This design was run with modified .lib files in place of the original ASAP7 PDK's. Gate delays, capacitances and power were changed (see the excerpt below), so these are not the results of the original ASAP7. The PDK's .lef, .gds and wire RC files are unchanged.

$ cat src/rtl/link_control.sv
// link_control
// ------------
// Initiator-side control FSM for the Link character datapath. The block
// samples the debounced player keys once per video frame, issues exactly one
// action pulse for that frame, and then holds draw_char until the datapath
// reports draw_done. A watchdog aborts a draw that never completes.
//
// Parameters
//   ATTACK_FRAMES  consecutive frames an attack lasts once started (>= 1)
//   DRAW_TIMEOUT   max clock cycles in the draw state without draw_done (>= 4)
//
// Ports
//   clock          system clock, rising edge
//   reset          asynchronous, active-low reset
//   frame_tick     one-cycle pulse per video frame
//   key_*          debounced, active-high player keys
//   draw_done      level from datapath, high when the sprite draw completed
//   init           one-cycle pulse, place character at spawn
//   idle           one-cycle pulse, no movement this frame
//   attack         one-cycle pulse, attack step this frame
//   move_*         one-cycle move pulses
//   draw_char      held high while the datapath draws
//   attack_active  high while an attack sequence is in progress
//   frame_overrun  sticky, a frame_tick arrived outside S_IDLE
//   draw_timeout   sticky, a draw was aborted by the watchdog
//   state_dbg      current state encoding
module link_control #(
  parameter int ATTACK_FRAMES = 8,
  parameter int DRAW_TIMEOUT  = 256
) (
  input  logic       clock,
  input  logic       reset,
  input  logic       frame_tick,
  input  logic       key_up,
  input  logic       key_down,
  input  logic       key_left,
  input  logic       key_right,
  input  logic       key_attack,
  input  logic       draw_done,
  output logic       init,
  output logic       idle,
  output logic       attack,
  output logic       move_up,
  output logic       move_down,
  output logic       move_left,
  output logic       move_right,
  output logic       draw_char,
  output logic       attack_active,
  output logic       frame_overrun,
  output logic       draw_timeout,
  output logic [2:0] state_dbg
);

  localparam logic [2:0] S_RESET = 3'd0;
  localparam logic [2:0] S_INIT  = 3'd1;
  localparam logic [2:0] S_DRAW  = 3'd2;
  localparam logic [2:0] S_IDLE  = 3'd3;
  localparam logic [2:0] S_ACT   = 3'd4;

  localparam int DCW = $clog2(DRAW_TIMEOUT);
  localparam int ACW = (ATTACK_FRAMES > 1) ? $clog2(ATTACK_FRAMES) : 1;

  localparam logic [DCW-1:0] DRAW_LAST = DCW'(DRAW_TIMEOUT - 1);
  localparam logic [ACW-1:0] ATK_LOAD  = ACW'(ATTACK_FRAMES - 1);
  localparam logic           ATK_MULTI = (ATTACK_FRAMES > 1) ? 1'b1 : 1'b0;

  logic [2:0]     state_q, state_d;
  logic [DCW-1:0] draw_cnt_q, draw_cnt_d;
  logic [ACW-1:0] atk_cnt_q, atk_cnt_d;
  logic           atk_act_q, atk_act_d;
  logic           init_q, init_d;
  logic           idle_q, idle_d;
  logic           attack_q, attack_d;
  logic           up_q, up_d;
  logic           down_q, down_d;
  logic           left_q, left_d;
  logic           right_q, right_d;
  logic           draw_q, draw_d;
  logic           overrun_q, overrun_d;
  logic           timeout_q, timeout_d;

  logic vert_sel, horiz_sel;

  // Opposite keys held together cancel their axis.
  assign vert_sel  = key_up ^ key_down;
  assign horiz_sel = key_left ^ key_right;

  // Every output register is loaded from the *next* state, so each output is
  // high exactly while the FSM sits in the matching state. Because of that the
  // action decision is taken on the frame_tick edge from the live keys: the
  // pulse flops themselves hold the per-frame key snapshot, which keeps the
  // tick-to-pulse latency at one cycle.
  always_comb begin
    state_d    = state_q;
    draw_cnt_d = draw_cnt_q;
    atk_cnt_d  = atk_cnt_q;
    atk_act_d  = atk_act_q;
    init_d     = 1'b0;
    idle_d     = 1'b0;
    attack_d   = 1'b0;
    up_d       = 1'b0;
    down_d     = 1'b0;
    left_d     = 1'b0;
    right_d    = 1'b0;
    draw_d     = 1'b0;
    timeout_d  = timeout_q;
    // A tick that is not taken in S_IDLE is dropped, never queued. This also
    // covers a tick on the very cycle the FSM is still leaving S_DRAW.
    overrun_d  = overrun_q | (frame_tick && (state_q != S_IDLE));

    case (state_q)
      S_RESET: begin
        state_d = S_INIT;
        init_d  = 1'b1;
      end

      S_INIT: begin
        // The spawn sprite is drawn right away, without waiting for a tick.
        state_d    = S_DRAW;
        draw_cnt_d = '0;
        draw_d     = 1'b1;
      end

      S_DRAW: begin
        // draw_cnt_q == 0 marks the first draw cycle, where draw_done may
        // still be the stale level left over from the previous draw.
        if ((draw_cnt_q != '0) && draw_done) begin
          state_d = S_IDLE;
        end else if (draw_cnt_q == DRAW_LAST) begin
          state_d   = S_IDLE;
          timeout_d = 1'b1;
        end else begin
          draw_cnt_d = draw_cnt_q + DCW'(1);
          draw_d     = 1'b1;
        end
      end

      S_IDLE: begin
        if (frame_tick) begin
          state_d = S_ACT;
          if (atk_act_q) begin
            // An attack in progress ignores all key changes.
            attack_d  = 1'b1;
            atk_cnt_d = atk_cnt_q - ACW'(1);
            if (atk_cnt_q == ACW'(1)) begin
              atk_act_d = 1'b0;
            end
          end else if (key_attack) begin
            attack_d  = 1'b1;
            atk_cnt_d = ATK_LOAD;
            atk_act_d = ATK_MULTI;
          end else if (vert_sel) begin
            up_d   = key_up;
            down_d = key_down;
          end else if (horiz_sel) begin
            left_d  = key_left;
            right_d = key_right;
          end else begin
            idle_d = 1'b1;
          end
        end
      end

      S_ACT: begin
        state_d    = S_DRAW;
        draw_cnt_d = '0;
        draw_d     = 1'b1;
      end

      default: begin
        state_d = S_RESET;
      end
    endcase
  end

  always_ff @(posedge clock or negedge reset) begin
    if (!reset) begin
      state_q    <= S_RESET;
      draw_cnt_q <= '0;
      atk_cnt_q  <= '0;
      atk_act_q  <= 1'b0;
      init_q     <= 1'b0;
      idle_q     <= 1'b0;
      attack_q   <= 1'b0;
      up_q       <= 1'b0;
      down_q     <= 1'b0;
      left_q     <= 1'b0;
      right_q    <= 1'b0;
      draw_q     <= 1'b0;
      overrun_q  <= 1'b0;
      timeout_q  <= 1'b0;
    end else begin
      state_q    <= state_d;
      draw_cnt_q <= draw_cnt_d;
      atk_cnt_q  <= atk_cnt_d;
      atk_act_q  <= atk_act_d;
      init_q     <= init_d;
      idle_q     <= idle_d;
      attack_q   <= attack_d;
      up_q       <= up_d;
      down_q     <= down_d;
      left_q     <= left_d;
      right_q    <= right_d;
      draw_q     <= draw_d;
      overrun_q  <= overrun_d;
      timeout_q  <= timeout_d;
    end
  end

  assign init          = init_q;
  assign idle          = idle_q;
  assign attack        = attack_q;
  assign move_up       = up_q;
  assign move_down     = down_q;
  assign move_left     = left_q;
  assign move_right    = right_q;
  assign draw_char     = draw_q;
  assign attack_active = atk_act_q;
  assign frame_overrun = overrun_q;
  assign draw_timeout  = timeout_q;
  assign state_dbg     = state_q;

endmodule

$ cat config.mk
export PLATFORM = asap7
export DESIGN_NAME = link_control
export DESIGN_NICKNAME = d
export VERILOG_FILES = /design/src/rtl/link_control.sv
export SDC_FILE = /design/constraint.sdc
export NUM_CORES = 1
export LEC_CHECK = 0
export BUFFER_PORTS_ARGS = -buffer_cell BUFx2_ASAP7_75t_R
export CORE_MARGIN = 1.2
export CORE_UTILIZATION = 45
export CORNER = WC
export CTS_CLUSTER_SIZE = 28
export DETAILED_ROUTE_END_ITERATION = 6
export PLACE_DENSITY = 0.67
export SLEW_MARGIN = 20
export SYNTH_ARGS = -nofsm -noshare
export SYNTH_HDL_FRONTEND = slang
export SYNTH_SLANG_ARGS = --single-unit
export TNS_END_PERCENT = 100
export WC_NLDM_LIB_FILES = /design/modified/asap7sc7p5t_AO_RVT_SS_nldm_211120.lib /design/modified/asap7sc7p5t_INVBUF_RVT_SS_nldm_220122.lib /design/modified/asap7sc7p5t_OA_RVT_SS_nldm_211120.lib /design/modified/asap7sc7p5t_SIMPLE_RVT_SS_nldm_211120.lib /design/modified/asap7sc7p5t_SEQ_RVT_SS_nldm_220123.lib
$ cat constraint.sdc
# times in ps, capacitances in fF
create_clock -name clock -period 770 [get_ports clock]
set_input_delay 38.5 -clock clock [delete_from_list [all_inputs] [get_ports clock]]
set_output_delay 38.5 -clock clock [all_outputs]
set_load 5 [all_outputs]
$ cat asap7_excerpts/config.mk
# From asap7/config.mk (excerpt)
# A value set with ?= is a default, which the design's own settings replace.
export DONT_USE_CELLS          = *x1p*_ASAP7* *xp*_ASAP7*
export DONT_USE_CELLS          += SDF* ICG*
export PLACE_DENSITY ?= 0.60
export MIN_ROUTING_LAYER       ?= M2
export MIN_CLK_ROUTING_LAYER   ?= M4
export MAX_ROUTING_LAYER       ?= M7
$ cat asap7_excerpts/tech.lef
# From asap7/lef/asap7_tech_1x_201209.lef (excerpt)
LAYER M1
  TYPE ROUTING ;
  DIRECTION VERTICAL ;
  PITCH 0.036 ;
  WIDTH 0.018 ;
END M1
LAYER M2
  TYPE ROUTING ;
  DIRECTION HORIZONTAL ;
  WIDTH 0.018 ;
  PITCH 0.045 0.036 ;
END M2
LAYER M3
  TYPE ROUTING ;
  DIRECTION VERTICAL ;
  PITCH 0.036 ;
  WIDTH 0.018 ;
END M3
LAYER M4
  TYPE ROUTING ;
  DIRECTION HORIZONTAL ;
  PITCH 0.048 ;
  WIDTH 0.024 ;
END M4
LAYER M5
  TYPE ROUTING ;
  DIRECTION VERTICAL ;
  PITCH 0.048 ;
  WIDTH 0.024 ;
END M5
LAYER M6
  TYPE ROUTING ;
  DIRECTION HORIZONTAL ;
  PITCH 0.064 ;
  WIDTH 0.032 ;
END M6
LAYER M7
  TYPE ROUTING ;
  DIRECTION VERTICAL ;
  PITCH 0.064 ;
  WIDTH 0.032 ;
  TYPE ROUTING ;
  DIRECTION VERTICAL ;
END M7
# From asap7/lef/asap7sc7p5t_28_R_1x_220121a.lef (excerpt)
SITE asap7sc7p5t
  CLASS CORE ;
  SIZE 0.054 BY 0.270 ;
END asap7sc7p5t
$ cat asap7_excerpts/setRC.tcl
# From asap7/setRC.tcl (excerpt)
# kohm/um and fF/um, for estimates until the routed wires are extracted.
set_layer_rc -layer M2 -resistance 4.62311E-02 -capacitance 1.84542E-01
set_layer_rc -layer M3 -resistance 3.63251E-02 -capacitance 1.53955E-01
set_layer_rc -layer M4 -resistance 2.03083E-02 -capacitance 1.89434E-01
set_layer_rc -layer M5 -resistance 1.93005E-02 -capacitance 1.71593E-01
set_layer_rc -layer M6 -resistance 1.18619E-02 -capacitance 1.76146E-01
set_layer_rc -layer M7 -resistance 1.25311E-02 -capacitance 1.47030E-01
set_wire_rc -signal -resistance 3.23151E-02 -capacitance 1.73323E-01
set_wire_rc -clock -resistance 5.13971E-02 -capacitance 1.44549E-01
$ cat asap7_excerpts/modified/cells.lib
/* modified .lib: these are not the original PDK's values */
/* An excerpt, not the whole library; the values are the modified ones that the flow read. It holds,
   for a selection of cell families, the type with the most instances after synthesis. It also
   covers part of the worst setup path after synthesis. Delay tables are given for some arcs of that
   path, cut to the rows and columns near its slews and loads. Where several tables fit an arc's
   edges, the slowest sets its delay; tables that set no delay on this path are left out. The other
   tables are samples, cut to their first index points. All files have the units and conditions of
   the first. Other cells, attributes and tables are omitted. */
/* /design/modified/asap7sc7p5t_AO_RVT_SS_nldm_211120.lib (modified) */
library (asap7sc7p5t_AO_RVT_SS_nldm_211120) {
  delay_model : table_lookup;
  capacitive_load_unit (1,ff);
  leakage_power_unit : "1pW";
  time_unit : "1ps";
  voltage_unit : "1V";
  nom_voltage : 0.63;
  lu_table_template (delay_template_7x7_x1) {
    variable_1 : input_net_transition;
    variable_2 : total_output_net_capacitance;
  }
  cell (AO221x2_ASAP7_75t_R) {
    area : 0.16038;
    leakage_power () {
      value : 1697.65;
    }
    pin (Y) {
      direction : output;
      function : "(A1 * A2) + (B1 * B2) + (C)";
      timing () {
        related_pin : "A2";
        timing_sense : positive_unate;
        timing_type : combinational;
        when : "(A1 * !B1 * !B2 * !C)";
        cell_rise (delay_template_7x7_x1) {
          index_1 ("40, 80");
          index_2 ("1.44, 2.88");
          values ( \
            "52.0801, 58.4954", \
            "61.94, 68.3932" \
          );
        }
      }
    }
    pin (A1) {
      direction : input;
      capacitance : 0.510691;
    }
    pin (A2) {
      direction : input;
      capacitance : 0.473348;
    }
    pin (B1) {
      direction : input;
      capacitance : 0.565771;
    }
    pin (B2) {
      direction : input;
      capacitance : 0.527188;
    }
    pin (C) {
      direction : input;
      capacitance : 0.52394;
    }
  }
  cell (AOI21x1_ASAP7_75t_R) {
    area : 0.11664;
    pin (Y) {
      direction : output;
      function : "(!A1 * !B) + (!A2 * !B)";
      timing () {
        related_pin : "A2";
        timing_sense : negative_unate;
        timing_type : combinational;
        cell_rise (delay_template_7x7_x1) {
          index_1 ("10, 20");
          index_2 ("2.88, 5.76");
          values ( \
            "29.158, 46.8612", \
            "31.7008, 49.4225" \
          );
        }
      }
    }
    pin (A1) {
      direction : input;
      capacitance : 1.20446;
    }
    pin (A2) {
      direction : input;
      capacitance : 1.03586;
    }
    pin (B) {
      direction : input;
      capacitance : 1.24763;
    }
  }
}
/* /design/modified/asap7sc7p5t_INVBUF_RVT_SS_nldm_220122.lib (modified) */
library (asap7sc7p5t_INVBUF_RVT_SS_nldm_211120) {
  lu_table_template (delay_template_7x7_x1) {
    variable_1 : input_net_transition;
    variable_2 : total_output_net_capacitance;
  }
  power_lut_template (power_template_7x7_x1) {
    variable_1 : input_transition_time;
    variable_2 : total_output_net_capacitance;
  }
  cell (BUFx2_ASAP7_75t_R) {
    area : 0.0729;
    leakage_power () {
      value : 1904.76;
    }
    pin (Y) {
      direction : output;
      function : "A";
    }
    pin (A) {
      direction : input;
      capacitance : 0.45585;
    }
  }
  cell (BUFx6f_ASAP7_75t_R) {
    area : 0.1458;
    pin (Y) {
      direction : output;
      function : "A";
      timing () {
        related_pin : "A";
        timing_sense : positive_unate;
        timing_type : combinational;
        cell_fall (delay_template_7x7_x1) {
          index_1 ("20, 40, 80");
          index_2 ("2.88, 5.76");
          values ( \
            "27.3678, 30.5829", \
            "33.9044, 37.1414", \
            "43.5297, 47.0101" \
          );
        }
      }
    }
    pin (A) {
      direction : input;
      capacitance : 1.00732;
    }
  }
  cell (INVx1_ASAP7_75t_R) {
    area : 0.04374;
    leakage_power () {
      value : 381.865;
    }
    pin (Y) {
      direction : output;
      function : "!A";
      timing () {
        related_pin : "A";
        timing_sense : negative_unate;
        timing_type : combinational;
        cell_rise (delay_template_7x7_x1) {
          index_1 ("5, 10, 20");
          index_2 ("0.72, 1.44, 2.88");
          values ( \
            "6.85586, 10.0901, 16.4763", \
            "8.0768, 11.3333, 17.7269", \
            "10.4949, 13.8199, 20.2278" \
          );
        }
      }
      internal_power () {
        related_pin : "A";
        rise_power (power_template_7x7_x1) {
          index_1 ("5, 10, 20");
          index_2 ("0.72, 1.44");
          values ( \
            "0.0987548, 0.100279", \
            "0.0959317, 0.0981047", \
            "0.092697, 0.0941994" \
          );
        }
      }
    }
    pin (A) {
      direction : input;
      capacitance : 0.578766;
    }
  }
}
/* /design/modified/asap7sc7p5t_OA_RVT_SS_nldm_211120.lib (modified) */
library (asap7sc7p5t_OA_RVT_SS_nldm_211120) {
  lu_table_template (delay_template_7x7_x1) {
    variable_1 : input_net_transition;
    variable_2 : total_output_net_capacitance;
  }
  cell (OA211x2_ASAP7_75t_R) {
    area : 0.11664;
    pin (Y) {
      direction : output;
      function : "(A1 * B * C) + (A2 * B * C)";
      timing () {
        related_pin : "A1";
        timing_sense : positive_unate;
        timing_type : combinational;
        cell_fall (delay_template_7x7_x1) {
          index_1 ("20, 40, 80");
          index_2 ("1.44, 2.88");
          values ( \
            "50.1371, 55.9908", \
            "54.6107, 60.469", \
            "63.3272, 69.2417" \
          );
        }
      }
    }
    pin (A1) {
      direction : input;
      capacitance : 0.420842;
    }
    pin (A2) {
      direction : input;
      capacitance : 0.447705;
    }
    pin (B) {
      direction : input;
      capacitance : 0.339396;
    }
    pin (C) {
      direction : input;
      capacitance : 0.348895;
    }
  }
  cell (OA21x2_ASAP7_75t_R) {
    area : 0.10206;
    leakage_power () {
      value : 2121.33;
    }
    pin (Y) {
      direction : output;
      function : "(A1 * B) + (A2 * B)";
    }
    pin (A1) {
      direction : input;
      capacitance : 0.477095;
    }
    pin (A2) {
      direction : input;
      capacitance : 0.504919;
    }
    pin (B) {
      direction : input;
      capacitance : 0.494395;
    }
  }
}
/* /design/modified/asap7sc7p5t_SIMPLE_RVT_SS_nldm_211120.lib (modified) */
library (asap7sc7p5t_SIMPLE_RVT_SS_nldm_211120) {
  lu_table_template (delay_template_7x7_x1) {
    variable_1 : input_net_transition;
    variable_2 : total_output_net_capacitance;
  }
  power_lut_template (power_template_7x7_x1) {
    variable_1 : input_transition_time;
    variable_2 : total_output_net_capacitance;
  }
  cell (AND3x1_ASAP7_75t_R) {
    area : 0.08748;
    leakage_power () {
      value : 934.836;
    }
    pin (Y) {
      direction : output;
      function : "(A * B * C)";
      timing () {
        related_pin : "A";
        timing_sense : positive_unate;
        timing_type : combinational;
        cell_rise (delay_template_7x7_x1) {
          index_1 ("5, 10, 20");
          index_2 ("0.72, 1.44, 2.88");
          values ( \
            "25.8904, 30.6002, 38.7711", \
            "26.8677, 31.5498, 39.744", \
            "29.1078, 33.8037, 41.9922" \
          );
        }
      }
      internal_power () {
        related_pin : "C";
        rise_power (power_template_7x7_x1) {
          index_1 ("5, 10, 20");
          index_2 ("0.72, 1.44");
          values ( \
            "0.0694631, 0.0720443", \
            "0.0678053, 0.0703293", \
            "0.0654961, 0.0678603" \
          );
        }
      }
    }
    pin (A) {
      direction : input;
      capacitance : 0.685835;
    }
    pin (B) {
      direction : input;
      capacitance : 0.638916;
    }
    pin (C) {
      direction : input;
      capacitance : 0.637929;
    }
  }
  cell (NAND2x1_ASAP7_75t_R) {
    area : 0.08748;
    leakage_power () {
      value : 724.129;
    }
    pin (Y) {
      direction : output;
      function : "(!A) + (!B)";
      timing () {
        related_pin : "A";
        timing_sense : negative_unate;
        timing_type : combinational;
        cell_rise (delay_template_7x7_x1) {
          index_1 ("5, 10");
          index_2 ("0.72, 1.44");
          values ( \
            "13.1337, 17.2982", \
            "14.5763, 18.7766" \
          );
        }
      }
    }
    pin (A) {
      direction : input;
      capacitance : 0.804662;
    }
    pin (B) {
      direction : input;
      capacitance : 0.804266;
    }
  }
  cell (NOR2x1_ASAP7_75t_R) {
    area : 0.08748;
    leakage_power () {
      value : 1190.23;
    }
    pin (Y) {
      direction : output;
      function : "(!A * !B)";
      timing () {
        related_pin : "A";
        timing_sense : negative_unate;
        timing_type : combinational;
        cell_rise (delay_template_7x7_x1) {
          index_1 ("5, 10, 20");
          index_2 ("0.72, 1.44");
          values ( \
            "10.1796, 13.5742", \
            "11.3711, 14.7908", \
            "13.4336, 16.8789" \
          );
        }
      }
    }
    pin (A) {
      direction : input;
      capacitance : 0.874391;
    }
    pin (B) {
      direction : input;
      capacitance : 0.888758;
    }
  }
  cell (OR4x1_ASAP7_75t_R) {
    area : 0.10206;
    leakage_power () {
      value : 650.759;
    }
    pin (Y) {
      direction : output;
      function : "(A) + (B) + (C) + (D)";
      timing () {
        related_pin : "C";
        timing_sense : positive_unate;
        timing_type : combinational;
        cell_fall (delay_template_7x7_x1) {
          index_1 ("5, 10, 20, 40");
          index_2 ("1.44, 2.88");
          values ( \
            "75.8307, 88.1661", \
            "77.038, 89.3541", \
            "79.3093, 91.6294", \
            "83.521, 95.8558" \
          );
        }
      }
    }
    pin (A) {
      direction : input;
      capacitance : 0.631546;
    }
    pin (B) {
      direction : input;
      capacitance : 0.581263;
    }
    pin (C) {
      direction : input;
      capacitance : 0.576672;
    }
    pin (D) {
      direction : input;
      capacitance : 0.598438;
    }
  }
  cell (TIEHIx1_ASAP7_75t_R) {
    area : 0.04374;
    leakage_power () {
      value : 0.699682;
    }
    pin (H) {
      direction : output;
      function : "1";
    }
  }
  cell (XNOR2x2_ASAP7_75t_R) {
    area : 0.16038;
    leakage_power () {
      value : 1738.38;
    }
    pin (Y) {
      direction : output;
      function : "(A * B) + (!A * !B)";
      timing () {
        related_pin : "A";
        timing_sense : positive_unate;
        timing_type : combinational;
        when : "B";
        cell_rise (delay_template_7x7_x1) {
          index_1 ("5, 10");
          index_2 ("1.44, 2.88");
          values ( \
            "22.5581, 26.7212", \
            "23.4943, 27.6589" \
          );
        }
      }
    }
    pin (A) {
      direction : input;
      capacitance : 1.19991;
    }
    pin (B) {
      direction : input;
      capacitance : 1.14219;
    }
  }
}
/* /design/modified/asap7sc7p5t_SEQ_RVT_SS_nldm_220123.lib (modified) */
library (asap7sc7p5t_SEQ_RVT_SS_nldm_220123) {
  lu_table_template (delay_template_7x7) {
    variable_1 : input_net_transition;
    variable_2 : total_output_net_capacitance;
  }
  power_lut_template (passive_power_template_7x1) {
    variable_1 : input_transition_time;
  }
  cell (DFFASRHQNx1_ASAP7_75t_R) {
    area : 0.37908;
    leakage_power () {
      value : 3243.56;
    }
    pin (QN) {
      direction : output;
      function : "IQN";
      timing () {
        related_pin : "CLK";
        timing_sense : non_unate;
        timing_type : rising_edge;
        cell_fall (delay_template_7x7) {
          index_1 ("5, 10");
          index_2 ("0.72, 1.44, 2.88");
          values ( \
            "75.5246, 84.3165, 97.6604", \
            "77.2468, 86.0585, 99.405" \
          );
        }
      }
    }
    pin (CLK) {
      direction : input;
      capacitance : 0.394924;
      internal_power () {
        when : "(!D * !RESETN * !SETN * !QN)";
        rise_power (passive_power_template_7x1) {
          index_1 ("5, 10");
          values ( \
            "0.201655, 0.200161" \
          );
        }
      }
    }
    pin (D) {
      direction : input;
      capacitance : 0.480308;
    }
    pin (RESETN) {
      direction : input;
      capacitance : 0.640663;
    }
    pin (SETN) {
      direction : input;
      capacitance : 0.934033;
    }
    ff (IQN,IQNN) {
      clear : "!SETN";
      clocked_on : "CLK";
      next_state : "!D";
      preset : "!RESETN";
    }
  }
}
(results with the modified .lib)
; The excerpt's cells in the synthesized netlist
[synth_cell_usage]
columns = lib_cell, n, total_area_um2
row1 = INVx1, 34, 1.487
row2 = DFFASRHQNx1, 25, 9.477
row3 = AND3x1, 13, 1.137
row4 = NOR2x1, 6, 0.525
row5 = AO221x2, 5, 0.802
row6 = OA21x2, 5, 0.510
row7 = OR4x1, 3, 0.306
row8 = BUFx2, 3, 0.219
row9 = XNOR2x2, 2, 0.321
row10 = BUFx6f, 2, 0.292
row11 = NAND2x1, 2, 0.175
row12 = AOI21x1, 1, 0.117
row13 = OA211x2, 1, 0.117
row14 = TIEHIx1, 1, 0.044
row15 = types not in the excerpt (18), 39, 4.112
row16 = all cells, 142, 19.639

; Slew, load and delay along the worst setup path after synthesis
; No wires, ideal clock.
[synth_path_start]
path_kind = reg-to-reg
launch_clk_at_ps = 0.0
[synth_arcs]
columns = lib_cell, pins, edge_in_out, input_transition_ps, load_cap_fF, cell_delay_ps
row1 = DFFASRHQNx1, CLK to QN, rise to fall, 0.0, 1.01, 77.3
row2 = BUFx6f, A to Y, fall to fall, 36.6, 4.44, 34.5
row3 = OR4x1, C to Y, fall to fall, 14.6, 2.06, 83.4
row4 = OA211x2, A1 to Y, fall to fall, 44.3, 1.01, 53.8
row5 = BUFx6f, A to Y, fall to fall, 21.4, 4.54, 29.7
row6 = AOI21x1, A2 to Y, fall to rise, 14.3, 4.09, 37.7
row7 = AO221x2, A2 to Y, rise to rise, 66.1, 0.48, 54.2
[synth_capture]
arrival_ps = 370.6
t_required_ps = 736.8
path_slack_ps = 366.2

(results with the modified .lib)
==> run metrics <==
CTS Buf Count 3; top-count cell post-synth INVx1; CP Class reg2reg; Sum Neg Setup Slack 0 ps; vias in the first global route 1,283; clock sink count 25; top cells by area, synth DFFASRHQNx1 48%, INVx1 7.6%, AND3x1 5.8%; pre-CTS WS 338 ps; Final Cycle Share 0.564; routed vias 1,332; post-synth top area cell DFFASRHQNx1; share of the synthesized area in the top cell type 0.483; post-DR vias/cell 5.60; postcts setup bufs 0; remaining antenna violation count after routing 0; Layout area overhead 20.8%; reg2reg end draw_cnt_q[2]$_DFFE_PN0P_; Clk Latency, worst-skew pair 66 ps; register area share after synthesis 0.483; outcome finished clean; Hold Violations, Final 0; port bufs 22; Vert. Die Dim about 9 um; total length of routed wires roughly 320 um; Residual DRC 0; final worst slack between 300 and 400 ps; Worst VDD drop 1400 uV; Syn Std Cell Area around 20 sq um; flop-to-flop setup slack 336 ps; CTS Buffer Depth 2; Pleak 0.173 uW; GRT overflow 0; H-tree Lvls 1; Reg2Reg Depth 4; Worst Path Max Fanout 8; clock transition at the registers of the reported paths 56 ps; Worst setup SP type flip-flop; FMAX between 2 and 2.5 GHz; Antenna Cells 0; Initial Util 0.484; crit end category flip-flop; CTS Root Cell BUFx2; IO Count 23; ys flop type DFFASRHQNx1; Avg Cell Area, Syn 0.138 sq um; Slew HR 0.547; CP startpoint draw_cnt_q[0]$_DFFE_PN0P_; Core Area about 41 sq um; post-CTS sizing 0; Slew @ Worst Pin ~140 ps; YS warnings 1; total power density per cell area around 4400 nW/um^2; Iter 0 DRT Violations 9; Nets 202; global-route wire length before repair about 540 um; synthesized instance count 142; async set-reset flop share out of synthesis 1.00; Die W 9.01 um; final setup fails 0; clk_skew 6.84 ps; synth unique cells 32; start of the worst register-to-register path draw_cnt_q[0]$_DFFE_PN0P_; Pins Over Slew Limit 0; drt pass-1 iters 4; worst-case hold slack 5.47 ps; crit path capture draw_cnt_q[2]$_DFFE_PN0P_; wire length per cell 1.34 um; share of cells above drive strength 1 0.307; CP required between 800 and 900 ps; arrival time worst endpoint about 480 ps; full die area 81.1 sq um; largest net degree at the start of global routing 26; fin crit period 434 ps; TritonCTS clock tree done; Post-DP HPWL 248 um; Std-Cell Rows 23; worst hold path class in2async; RD Place Congestion between 0.5 and 0.6; RSZ-0062 raised after global routing no; Tot GR Track Use 0.0524; synth cell count leaders 34 x INVx1, 25 x DFFASRHQNx1, 13 x AND3x1, 6 x AND2x2, 6 x NOR2x1; max cap viols 0; flops & latches, synth 25
==> stage by stage <==
step                instance area [sq um]  cells  power (uW)  utilization
floorplan                            20.7    166        87.7            -
global placement                     22.9    227        92.2        0.565
detailed placement                   22.9    227        93.1        0.565
CTS                                  23.7    238         104        0.585
global route                         23.7    238         109        0.585
finish                               23.7    238         104        0.585
==> kinds of logic after synthesis <==
family / synth area share
AO/OA/AOI/OAI: 0.162
XOR/XNOR: 0.0245
buffers and inverters: 0.118
flip-flops: 0.483
other: 0.00223
AND/OR/NAND/NOR: 0.211
==> sequential cells by signal (all words and copies together), names as in the netlist <==
name           count
move_down          1
move_right         1
move_up            1
draw_timeout       1
init               1
idle               1
state_dbg          3
draw_cnt_q         8
atk_cnt_q          3
attack             1
attack_active      1
draw_char          1
move_left          1
frame_overrun      1
==> metal layers <==
layer,vias to the layer above,GRT usage,wire length (um)
M4,13,0.0217,40
M5,0,0.0173,11
M1,542,-,-
M3,82,0.101,150
M6,0,0,0
M7,-,0,0
M2,695,0.117,115
==> placed cells by master (no fill, tap or decap), drive strengths merged <==
master / Yosys / final
INV: 36 / 36
XNOR2: 2 / 2
AO221: 6 / 6
OR2: 2 / 2
OR3: 3 / 3
TIEHI: 1 / 25
OAI21: 2 / 2
AO21: 7 / 7
OA211: 1 / 1
BUF: 7 / 33
AOI22: 2 / 2
DFFASRHQN: 25 / 25
NOR2: 6 / 6
NOR3: 1 / 1
XOR2: 1 / 1
AND2: 6 / 6
OA21: 5 / 5
OR5: 1 / 1
AND5: 3 / 3
OAI22: 1 / 1
OR4: 3 / 3
AND4: 4 / 4
AOI21: 1 / 1
NAND2: 2 / 2
AOI211: 1 / 1
AND3: 13 / 13
==> power by group <==
part | switching, uW | internal (uW)
Combinational | 32.8 | 19.1
Sequential | 9.44 | 31.2
Clock | 7.82 | 3.14
==> worst max-delay path, cell delays in order, from the launching register on <==
cell and delay, ps:
DFFASRHQNx1 133, OR4x1 100, OA211x2 70, AOI21x1 51, AO221x2 60
==> what timing repair did <==
action / in CTS / in global routing
hold buffers: 7 / 0
hold endpoints to repair: 29 / 0
endpoints found under the setup margin: 0 / 0
==> layout make-up <==
class | instances | area (sq um)
Multi-Input combinational cell | 73 | 7.80
Timing Repair Buffer | 29 | 2.11
Inverter | 36 | 1.60
Tie cell | 25 | 1.09
Clock buffer | 4 | 0.292
Tap cell | 46 | 1.34
Fill cell | 223 | 16.9
Sequential cell | 25 | 9.48
==> worst min-delay path by stage <==
stage	start	end	slack (ps)	depth (start not counted)
2_1_floorplan	reset	atk_cnt_q[0]$_DFFE_PN0P_	12	0
3_3_place_gp	key_down	move_down$_DFF_PN0_	68	2
3_5_place_dp	key_up	move_up$_DFF_PN0_	68	2
4_1_cts	frame_tick	state_dbg[1]$_DFFE_PN0P_	3	3
5_1_grt	frame_tick	state_dbg[1]$_DFFE_PN0P_	3	3
6_report	reset	draw_char$_DFF_PN0_	5	2
(Power assumes the default switching activity.)
